[src/rtl/iter_alu_exec.sv]
// Execute-stage ALU: one-cycle arithmetic/logic ops and a 1-bit-per-cycle shifter,
// with registered result/NZCV flags and a start/busy/done handshake.
module iter_alu_exec #(
    parameter int WIDTH   = 32,
    parameter int SHAMT_W = 5
) (
    input  logic               clk,
    input  logic               rst,
    input  logic               start,
    input  logic [3:0]         alu_control,
    input  logic [WIDTH-1:0]   a,
    input  logic [WIDTH-1:0]   b,
    input  logic [SHAMT_W-1:0] shamt,
    output logic               busy,
    output logic               done,
    output logic [WIDTH-1:0]   result,
    output logic [3:0]         flags
);

    localparam logic [0:0] S_IDLE  = 1'b0;
    localparam logic [0:0] S_SHIFT = 1'b1;

    localparam logic [3:0] OP_ADD = 4'b0000;
    localparam logic [3:0] OP_SUB = 4'b0001;
    localparam logic [3:0] OP_AND = 4'b0010;
    localparam logic [3:0] OP_ORR = 4'b0011;
    localparam logic [3:0] OP_EOR = 4'b0100;
    localparam logic [3:0] OP_MOV = 4'b0101;
    localparam logic [3:0] OP_BIC = 4'b0110;

    localparam logic [1:0] SH_LSL = 2'b00;
    localparam logic [1:0] SH_LSR = 2'b01;
    localparam logic [1:0] SH_ASR = 2'b10;
    localparam logic [1:0] SH_ROR = 2'b11;

    logic [0:0]         state;
    logic [WIDTH-1:0]   shreg;
    logic [SHAMT_W-1:0] cnt;
    logic [1:0]         sh_op;

    logic               is_shift;
    logic [WIDTH:0]     sum;
    logic [WIDTH-1:0]   op_res;
    logic               op_c;
    logic               op_v;
    logic [WIDTH-1:0]   step_val;
    logic               step_c;

    assign is_shift = (alu_control[3:2] == 2'b10);
    assign busy     = (state == S_SHIFT);

    // Single-cycle datapath; SUB reuses the adder as a + ~b + 1 so C means "no borrow".
    always_comb begin
        sum    = '0;
        op_res = '0;
        op_c   = 1'b0;
        op_v   = 1'b0;
        case (alu_control)
            OP_ADD: begin
                sum    = {1'b0, a} + {1'b0, b};
                op_res = sum[WIDTH-1:0];
                op_c   = sum[WIDTH];
                op_v   = (a[WIDTH-1] == b[WIDTH-1]) && (op_res[WIDTH-1] != a[WIDTH-1]);
            end
            OP_SUB: begin
                sum    = {1'b0, a} + {1'b0, ~b} + {{WIDTH{1'b0}}, 1'b1};
                op_res = sum[WIDTH-1:0];
                op_c   = sum[WIDTH];
                op_v   = (a[WIDTH-1] != b[WIDTH-1]) && (op_res[WIDTH-1] != a[WIDTH-1]);
            end
            OP_AND:  op_res = a & b;
            OP_ORR:  op_res = a | b;
            OP_EOR:  op_res = a ^ b;
            OP_MOV:  op_res = b;
            OP_BIC:  op_res = a & ~b;
            default: op_res = '0;
        endcase
    end

    // One shift step on the held operand; carry is the bit leaving the register.
    always_comb begin
        step_val = shreg;
        step_c   = 1'b0;
        case (sh_op)
            SH_LSL: begin
                step_val = {shreg[WIDTH-2:0], 1'b0};
                step_c   = shreg[WIDTH-1];
            end
            SH_LSR: begin
                step_val = {1'b0, shreg[WIDTH-1:1]};
                step_c   = shreg[0];
            end
            SH_ASR: begin
                step_val = {shreg[WIDTH-1], shreg[WIDTH-1:1]};
                step_c   = shreg[0];
            end
            SH_ROR: begin
                step_val = {shreg[0], shreg[WIDTH-1:1]};
                step_c   = shreg[0];
            end
            default: begin
                step_val = shreg;
                step_c   = 1'b0;
            end
        endcase
    end

    always_ff @(posedge clk) begin
        if (rst) begin
            state  <= S_IDLE;
            done   <= 1'b0;
            result <= '0;
            flags  <= 4'b0000;
            shreg  <= '0;
            cnt    <= '0;
            sh_op  <= 2'b00;
        end else begin
            done <= 1'b0;
            case (state)
                S_IDLE: begin
                    if (start) begin
                        if (is_shift && (shamt != '0)) begin
                            shreg <= b;
                            cnt   <= shamt;
                            sh_op <= alu_control[1:0];
                            state <= S_SHIFT;
                        end else if (is_shift) begin
                            // Zero-length shift completes immediately with C=0.
                            result <= b;
                            flags  <= {b[WIDTH-1], (b == '0), 1'b0, 1'b0};
                            done   <= 1'b1;
                        end else begin
                            result <= op_res;
                            flags  <= {op_res[WIDTH-1], (op_res == '0), op_c, op_v};
                            done   <= 1'b1;
                        end
                    end
                end
                S_SHIFT: begin
                    shreg <= step_val;
                    cnt   <= cnt - SHAMT_W'(1);
                    // Last step retires in the same edge, giving n+1 cycle latency.
                    if (cnt == SHAMT_W'(1)) begin
                        result <= step_val;
                        flags  <= {step_val[WIDTH-1], (step_val == '0), step_c, 1'b0};
                        done   <= 1'b1;
                        state  <= S_IDLE;
                    end
                end
                default: state <= S_IDLE;
            endcase
        end
    end

endmodule

[config.mk]
export PLATFORM = ihp-sg13g2
export DESIGN_NAME = iter_alu_exec
export DESIGN_NICKNAME = d
export VERILOG_FILES = /design/src/rtl/iter_alu_exec.sv
export SDC_FILE = /design/constraint.sdc
export NUM_CORES = 1
export LEC_CHECK = 0
export BUFFER_PORTS_ARGS = -buffer_cell sg13g2_buf_2
export CORE_AREA = 22 22 197 200
export CTS_BUF_LIST = sg13g2_buf_4 sg13g2_buf_8 sg13g2_buf_16
export CTS_CLUSTER_SIZE = 7
export DETAILED_ROUTE_END_ITERATION = 10
export DIE_AREA = 0 0 219 222
export PLACE_DENSITY = 0.95
export SYNTH_ARGS = -nofsm -noshare
export SYNTH_HDL_FRONTEND = slang
export SYNTH_SLANG_ARGS = --single-unit
[constraint.sdc]
create_clock -name clk -period 4.4 [get_ports clk]
set_clock_uncertainty 0.2 [all_clocks]
set_input_delay 0 -clock clk [delete_from_list [all_inputs] [get_ports clk]]
set_output_delay 0 -clock clk [all_outputs]
set_load 0.01 [all_outputs]
==> results.yml, run 1 <==
status:
  outcome: "complete, but fails checks"
  violations: "max-fanout violations"
clock_tree:
  cts_tree: "built"
  cts-root-buf: "buf_8"
  clk_latency_ns: 0.30
  clock_sinks: 76
  cts_buffer_depth: 2
  clk_pin_slew_ns: 0.03
  numCtsBuffers: 17
  post-cts-setup-buffers: 0
  h-tree-depth: 4
worst_hold_path:
  min_from: "b[3]"
  hold_path.class: "input pin to register"
die:
  die_h_microns: 222
  core_area_sq_um: 30400
  rows: 46
  fp.dieW_microns: 219
  pin_count: 114
  tap_cells: 0
  start_util: 0.647
  die-area_sq_um: 48600
timing:
  worst_slack_ns: 1.13
  final_max_slew_viol_count: 0
  holdWs_ns: 0.0251
  maxClockFrequency_ghz: 0.306
  max_slew.worst_pin.slew_ns: 0.544
  fin_setup_tns_ns: 0
  maxSlewHeadroom: 0.783
  finalHoldViolCount: 0
  period_needed_ns: 3.27
  final.period_utilization: 0.744
  drv_fanout: 1
  rsz0062_at_grt: "false"
  finalSetupViolCount: 0
detailed_routing:
  wl_per_cell_microns: 28.2
  drt-metal2-wl_microns: 24300
  first_pass_iters: 5
  vias_per_cell: 7.20
  dr_total_vias: 13900
  drc_errors: 0
  drt_wl_total_microns: 54200
  drtIter0Drc: 1449
  wl_metal3_microns: 20800
  dr_wl_metal4_microns: 8690
  ant_nets: 0
power_and_ir_drop:
  p_per_area_nw_per_um2: 118
  p_sw_uw: 715
  leakagePower_uw: 0.675
  ir_worst_vdd_mv: 3.87
  internal-power_uw: 1830
  switching_share: 0.281
  p_clk_frac: 0.307
  seqPwrFrac: 0.405
  combPwrFrac: 0.288
global_routing:
  antenna_found_initial: 0
  grt.total_usage: 0.146
  grt_pass1_vias: 12500
  grt_pass1_wl_microns: 84300
  grt_overflow: 0
  grt_max_degree: 17
synthesis:
  synth_seq_cells: 76
  synth_top_area_frac: 0.190
  syn_avg_cell_area_sq_um: 11.2
  synth_area_leader_cell: "dfrbpq_1"
  yosysUniqueCellTypes: 41
  yosysMostFrequentCell: "nor2_1"
  synth_ff_type: "dfrbpq_1"
  synth_area_leaders: "dfrbpq_1 19%, a21oi_1 8.8%, nor2_1 8.1%"
  ys_seq_area_frac: 0.190
  yosys_warnings: 1
  yosys-top-cells-count: "219 x nor2_1, 190 x a21oi_1, 172 x buf_1"
  synthCells: 1749
  netlist_area_sq_um: 19600
cells_and_area:
  syn2layout_area_growth_pct: 10.2
  antenna_cells: 0
  layout-drive-gt1-share: 0.0774
  final_nets: 1999
  finish.utilization: 0.712
  nFillCells: 1482
setup_path:
  critPathLaunchType: "input pin"
  cp-end-kind: "register"
  crit_type: "input pin to register"
  cp.arrival_ns: 3.24
  r2r-start: "busy"
  worstPathRequired_ns: 4.37
  startpoint: "b[2]"
  cp_max_fo: 8
job:
  max-cap-violations: 0
placement:
  dp_hpwl_microns: 43000
  place_ws_ns: 1.19
  port_buffers: 113
  place_congestion: 0.549
[per-stage QoR]
step | cell area [sq um] | std cells | power, uW
3_3_place_gp | 20400 | 1878 | 1700
4_1_cts | 21600 | 1925 | 2520
6_report | 21600 | 1925 | 2550
3_5_place_dp | 20400 | 1878 | 1720
2_1_floorplan | 20200 | 1824 | 1550
5_1_grt | 21600 | 1925 | 2650
[critical path, stage by stage]
cell and delay (ns):
dlygate4sd3_1 0.35, buf_2 0.09, buf_1 0.17, nand2b_1 0.11
and3_1 0.10, a22oi_1 0.30, a21oi_1 0.15, nor4_1 0.28
mux2_1 0.23, nor4_1 0.31, nand4_1 0.20, nor4_1 0.22
and4_1 0.20, and4_1 0.19, and4_1 0.17, nand3b_1 0.09
o21ai_1 0.09
[repair_timing]
| item | CTS | global route |
|---|---|---|
| endpoints found under the setup margin | 0 | 0 |
| hold endpoints to repair | 34 | 0 |
| hold buffers | 26 | 0 |
| gates resized for setup | 0 | 0 |
[layout by cell type, fill, tap and decap left out, types with 33 or more instances in the layout]
cell,netlist,routed
and2_1,37,37
buf_1,172,169
dfrbpq_1,76,76
tiehi,1,76
mux2_1,51,51
nor2_1,219,219
nand2_1,145,145
inv_1,61,65
buf_2,24,113
nor2b_1,61,61
nand2b_1,59,59
o21ai_1,153,153
a221oi_1,59,59
a22oi_1,55,55
a21oi_1,190,190
nand3_1,48,48
nor4_1,33,33
nor3_1,66,66
[cells by family after synthesis]
family | after synthesis | share of synthesized area
flip-flops | 76 | 0.190
other | 1 | 0.000370
XOR/XNOR | 43 | 0.0318
buffers and inverters | 293 | 0.120
AND/OR/NAND/NOR | 796 | 0.357
AO/OA/AOI/OAI | 488 | 0.253
multiplexers | 52 | 0.0481
[power by group through the flow]
stage               sequential, uW  clock, uW  combinational [uW]
global placement              1030          0                 664
finish                        1030        782                 733
global route                  1030        816                 795
floorplan                     1030          0                 526
CTS                           1030        782                 711
detailed placement            1040          0                 688
[registers in the layout, summed over array words and instances (netlist names)]
signal,count
sh_op,2
result,32
done,1
shreg,32
flags,3
cnt,5
busy,1
[area by class of cell]
class                      instances  area (sq um)  area share
clock buffer                      17           749      0.0346
tie                               76           552      0.0255
timing repair buffer             308          2680       0.124
sequential                        76          3720       0.172
inverter                          65           361      0.0167
multi-input combinational       1379         13600       0.626
clock inverter                     4          21.8     0.00101
[routing by layer]
metal   vias to the layer above  share of wire  global-route usage
Metal3                     1280           0.38               0.194
Metal2                     6149           0.45               0.389
Metal1                     6387              -                   -
Metal4                       39           0.16              0.0297
Metal5                        -         0.0066            0.000931
[path summary, 6_finish.rpt]
check / end / slack, ns / cells past startpoint
max: flags[2] / 1.13 / 17
min: shreg[3] / 0.03 / 5
max reg2reg: flags[2] / 1.70 / 14
min reg2reg: result[15] / 0.10 / 2
(Power assumes the default switching activity.)
==> inputs of run 2 (changes only) <==
- CORE_AREA: 22 22 197 200 -> 22 22 209 212
- DIE_AREA: 0 0 219 222 -> 0 0 231 234
- PLACE_DENSITY: 0.95 -> 0.89
- clock period: 4.4 -> 2.8 ns (I/O delays scaled with it)
==> run 2 against run 1 <==
Effect of this change:
- the run still ends with max-fanout violations unresolved
- die area grew 11%
- first-iteration DRC count decreased by 1.7%
- register-to-register slack lost 1.4 ns
- sequential cell count did not move
- sequential power grew 57%
- wire length about the same
- sequential share of layout area shrank 0.42 points
- global-route usage decreased by 1.7 points
- combinational power up 62%
- critical path depth down 1
- clock power grew 57%
- critical path type unchanged
- critical endpoint unchanged
- largest cell class unchanged
==> results.yml, run 2 (synthesis results as in run 1) <==
clock_tree:
  clk_latency_ns: 0.30
  cts-root-buf: "buf_8"
  clock_sinks: 76
  numCtsBuffers: 17
  h-tree-depth: 4
  cts_tree: "built"
  cts_buffer_depth: 2
  clk_pin_slew_ns: 0.03
setup_path:
  cp.arrival_ns: 2.74
  cpMostUsedCell: "and4_1"
  crit_path_max_incr_delay_ns: 0.37
  cp_cell_sequence: "dlygate4sd3_1 > buf_2 > or2_1 > a21oi_1 > a21o_2 > or4_1 > nand4_1 > o21ai_1 > xnor2_1 > a221oi_1 > and2_1 > and4_1 > and4_1 > and4_1 > nand3b_1 > o21ai_1"
  cpMaxStageDelayCell: "dlygate4sd3_1"
  crit_type: "input pin to register"
  cp-end-kind: "register"
  cp_max_fo: 8
  critPathLaunchType: "input pin"
  cp_num_buf_inv: 2
  worstPathRequired_ns: 2.77
  crit_family: "simple AND/OR/NAND/NOR gates"
die:
  die-area_sq_um: 54100
  tap_cells: 0
  start_util: 0.557
  die_h_microns: 234
  core_area_sq_um: 35300
  rows: 50
  fp.dieW_microns: 231
  pin_count: 114
timing:
  maxClockFrequency_ghz: 0.361
  finalSetupViolCount: 0
  max_slew.worst_pin.slew_ns: 0.323
  maxSlewHeadroom: 0.871
  drv_fanout: 1
  finalHoldViolCount: 0
  period_needed_ns: 2.77
  final_max_slew_viol_count: 0
  final.period_utilization: 0.989
cells_and_area:
  multiInputGateArea_sq_um: 13700
  final_nets: 2056
  syn2layout_area_growth_pct: 12.9
  design_area_sq_um: 22200
  nFillCells: 1982
  final_cell_mix: "219 x nor2_1, 219 x buf_1, 187 x a21oi_1, 153 x o21ai_1, 143 x nand2_1"
  antenna_cells: 0
  sequential_cell_area_sq_um: 3720
  top_regs: "result x32, shreg x32, cnt x5"
  layout-drive-gt1-share: 0.0913
power_and_ir_drop:
  ir_worst_vdd_mv: 5.65
  leakagePower_uw: 0.925
  p_per_area_nw_per_um2: 182
  total_power_uw: 4040
job:
  max-cap-violations: 0
detailed_routing:
  drc_errors: 0
  drtIter0Drc: 1425
  first_pass_iters: 5
  drt_wl_total_microns: 54300
  vias_per_cell: 7.00
  wl_per_cell_microns: 27.4
  ant_nets: 0
  dr_total_vias: 13900
global_routing:
  grt.total_usage: 0.129
  grt_pass1_wl_microns: 83500
  antenna_found_initial: 0
  grt_overflow: 0
  grt_pass1_vias: 12600
  grt_max_degree: 17
status:
  violations: "max-fanout violations"
  outcome: "complete, but fails checks"
placement:
  dp_hpwl_microns: 44100
  dpl_cell_area_sq_um: 20800
  port_buffers: 113
  place_congestion: 0.577
worst_hold_path:
  hold_path.class: "input pin to register"
## run 2: cell types whose count changed in the layout (fill, tap and decap cells not counted), sizes merged
| cell | delta |
|---|---|
| buf | +62 |
| dlygate4sd3 | -5 |
## run 2: where the power goes
part	internal (uW)	switching, uW
combinational	471	721
clock	858	369
sequential	1570	45.8
total	2900	1140
## run 2: layer usage
metal / routed length [microns] / track usage / vias to the layer above / part of all wire
Metal5: 208 / 0.000571 / - / 0.0038
Metal4: 6810 / 0.0131 / 34 / 0.13
Metal3: 22100 / 0.185 / 1103 / 0.41
Metal2: 25200 / 0.337 / 6235 / 0.46
Metal1: - / - / 6504 / -
## run 2: tightest hold or removal path: cells and delay by family
family                 cells  cell delay [ns]
multiplexers               1             0.15
buffers and inverters      2             0.23
AND/OR/NAND/NOR            2             0.10
## run 2: stage by stage
step           std cells  worst slack, ns  utilization  setup TNS [ns]  hold slack (ns)
4_1_cts             1972           0.0261        0.622               0         0.000602
3_5_place_dp        1930          -0.0662        0.591         -0.0662         0.000366
5_1_grt             1982          -0.0543        0.628         -0.0543           0.0121
2_1_floorplan       1824            0.370            -               0          -0.0770
3_3_place_gp        1930           0.0623        0.591               0         -0.00337
6_report            1982           0.0305        0.628               0           0.0127
## run 2: path summary, 6_finish.rpt
kind / from / endpoint / slack (ns) / cells past startpoint
setup reg to reg: busy / flags[2] / 0.30 / 14
hold / removal: b[24] / shreg[24] / 0.01 / 5
setup / recovery: a[2] / flags[2] / 0.03 / 16
hold reg to reg: result[27] / result[27] / 0.09 / 2
## run 2: cell type report
cell class,count,share of cell area
Sequential cell,76,0.168
Clock buffer,17,0.0338
Timing Repair Buffer,365,0.139
Multi-Input combinational cell,1379,0.618
Inverter,65,0.0164
Tie cell,76,0.0249
Clock inverter,4,0.000982
## run 2: repair_timing
action / CTS / global route
setup buffers: 0 / 10
resized for setup: 0 / 21
endpoints found under the setup margin: 0 / 8
endpoints found under the hold margin: 46 / 1
hold buffers: 21 / 1
==> inputs of run 3 (changes only) <==
- ABC_AREA: default -> 1
- CORE_AREA: 22 22 209 212 -> 22 22 143 266
- DIE_AREA: 0 0 231 234 -> 0 0 165 288
==> run 3 against run 2 <==
Effect of this change:
- the flow finishes with violations (max-fanout violations, negative setup slack)
- fmax decreased by 8.9%
- wire length decreased by 9.0%
- sequential power about the same
- setup slack got worse by 0.27 ns
- count of clock-buffer cells in the layout unchanged
==> results.yml, run 3 <==
cells_and_area:
  antenna_cells: 0
  top_regs: "result x32, shreg x32, cnt x5"
  nFillCells: 1423
  final_nets: 2030
  syn2layout_area_growth_pct: 27.8
  layout-drive-gt1-share: 0.139
  finish.utilization: 0.706
  sequential_cell_area_sq_um: 3720
  final_cell_mix: "264 x buf_1, 242 x nand2_1, 190 x nor2_1, 177 x inv_1, 168 x a21oi_1"
  multiInputGateArea_sq_um: 10700
  final_common_cell: "buf_1"
clock_tree:
  clock_sinks: 76
  numCtsBuffers: 17
  clk_pin_slew_ns: 0.03
  cts_tree: "built"
  cts-root-buf: "buf_8"
  clk_latency_ns: 0.29
  cts_buffer_depth: 2
  h-tree-depth: 4
synthesis:
  netlist_area_sq_um: 16100
  synth_area_leaders: "dfrbpq_1 23%, nand2_1 12%, a21oi_1 10%"
  synth_top_area_frac: 0.231
  synthCells: 1529
  ys_seq_area_frac: 0.231
  yosysMostFrequentCell: "nand2_1"
  synth_seq_cells: 76
  yosys-top-cells-count: "256 x nand2_1, 198 x nor2_1, 178 x a21oi_1"
  yosysUniqueCellTypes: 34
  syn_avg_cell_area_sq_um: 10.5
  synth_ff_type: "dfrbpq_1"
  yosys_warnings: 1
  synth_area_leader_cell: "dfrbpq_1"
global_routing:
  use_metal4: 0.0218
  grt_overflow: 0
  grt_max_degree: 17
  globalRoutemetal2Util: 0.345
  grt_pass1_vias: 11100
  grt.total_usage: 0.136
  grt_pass1_wl_microns: 74000
  antenna_found_initial: 0
  grt.metal3_usage: 0.195
  grt-busiest-layer: "Metal2"
detailed_routing:
  drt_wl_total_microns: 49400
  drc_errors: 0
  dr_total_vias: 12400
  first_pass_iters: 5
  vias_per_cell: 6.34
  drtIter0Drc: 1130
  ant_nets: 0
  wl_per_cell_microns: 25.2
timing:
  final.period_utilization: 1.09
  max_slew.worst_pin.slew_ns: 0.386
  finalHoldViolCount: 0
  fin_setup_tns_ns: -0.868
  holdWs_ns: 0.0380
  rsz0062_at_grt: "true"
  maxSlewHeadroom: 0.846
  finalSetupViolCount: 6
  maxClockFrequency_ghz: 0.329
  period_needed_ns: 3.04
  worst_slack_ns: -0.238
  final_max_slew_viol_count: 0
  drv_fanout: 1
setup_path:
  worstPathRequired_ns: 2.77
  crit_path_max_incr_delay_ns: 0.14
  cp_max_fo: 3
  cpMaxStageDelayCell: "xnor2_1"
  cp.arrival_ns: 3.01
  critPathLaunchType: "input pin"
  r2r-start: "busy"
  startpoint: "a[1]"
  cpMostUsedCell: "nand2_2"
  cp-end-kind: "register"
  crit_type: "input pin to register"
worst_hold_path:
  hold_path.class: "input pin to register"
  min_from: "shamt[3]"
die:
  start_util: 0.552
  rows: 64
  fp.dieW_microns: 165
  pin_count: 114
  core_area_sq_um: 29100
  die_h_microns: 288
  die-area_sq_um: 47500
  tap_cells: 0
placement:
  dp_hpwl_microns: 38000
  port_buffers: 113
  place_congestion: 0.576
power_and_ir_drop:
  ir_worst_vdd_mv: 3.84
  p_per_area_nw_per_um2: 187
  total_power_uw: 3840
  leakagePower_uw: 0.674
job:
  max-cap-violations: 0
status:
  violations: "max-fanout violations, negative setup slack"
  outcome: "complete, but fails checks"
-- run 3: cell count changes after synthesis, moves of 46 or more --
cell / previous run / this run
buf_1: 172 / 92
inv_1: 61 / 174
nand3_1: 48 / 100
nand2_1: 145 / 256
a221oi_1: 59 / 10
mux2_1: 51 / 1
nor2b_1: 61 / 15
nand2_2: 2 / 77
-- run 3: kinds of logic after synthesis --
logic type | Yosys count | synth area share
other | 1 | 0.000451
AOI/OAI and AO/OA | 399 | 0.241
muxes | 1 | 0.00113
xor gates and xnor gates | 46 | 0.0415
DFF | 76 | 0.231
and+or+nand+nor | 731 | 0.375
buffers and inverters | 275 | 0.109
-- run 3: worst paths after layout --
| kind | endpoint | slack [ns] | cells after the start |
|---|---|---|---|
| max | flags[2] | -0.24 | 40 |
| min | result[28] | 0.04 | 7 |
| max reg2reg | result[19] | 0.69 | 9 |
| min reg2reg | result[29] | 0.11 | 2 |
-- run 3: area by class of cell --
cell class / count / area share
clock inverters: 4 / 0.00106
clock buffers: 17 / 0.0364
flip-flops and latches: 76 / 0.181
inverters: 176 / 0.0472
multi-input cells: 1177 / 0.522
repair buffers: 430 / 0.185
tie cells: 76 / 0.0268
-- run 3: critical path, delay by kind of cell --
family / cells / cell delay (ns)
xor gates and xnor gates: 1 / 0.14
buffers and inverters: 4 / 0.33
AOI/OAI and AO/OA: 2 / 0.17
and+or+nand+nor: 33 / 2.35
-- run 3: repair_timing --
item | in CTS | in global routing
setup buffers | 20 | 9
endpoints found under the setup margin | 5 | 14
endpoints found under the hold margin | 65 | 0
hold buffers | 40 | 0
pin swaps | 13 | 17
gates resized for setup | 15 | 38
-- run 3: per-layer routing --
layer / part of all wire / routed length [microns] / up-vias
Metal1: - / - / 5855
Metal2: 0.44 / 21800 / 5569
Metal3: 0.41 / 20100 / 956
Metal4: 0.15 / 7450 / 20
Metal5: 0.0022 / 110 / -
-- run 3: stage by stage --
stage                     area, sq um  std cells  setup slack, ns
after global routing            20600       1956           -0.499
final                           20600       1956           -0.238
after CTS                       20400       1953           -0.113
after detailed placement        18700       1872           -0.451
after global placement          18700       1872           -0.289
after floorplan                 16600       1604           0.0361
-- run 3: power by group --
group | switching [uW] | total, uW | internal [uW]
logic | 620 | 1010 | 388
clock network | 380 | 1240 | 858
registers | 34.3 | 1600 | 1560
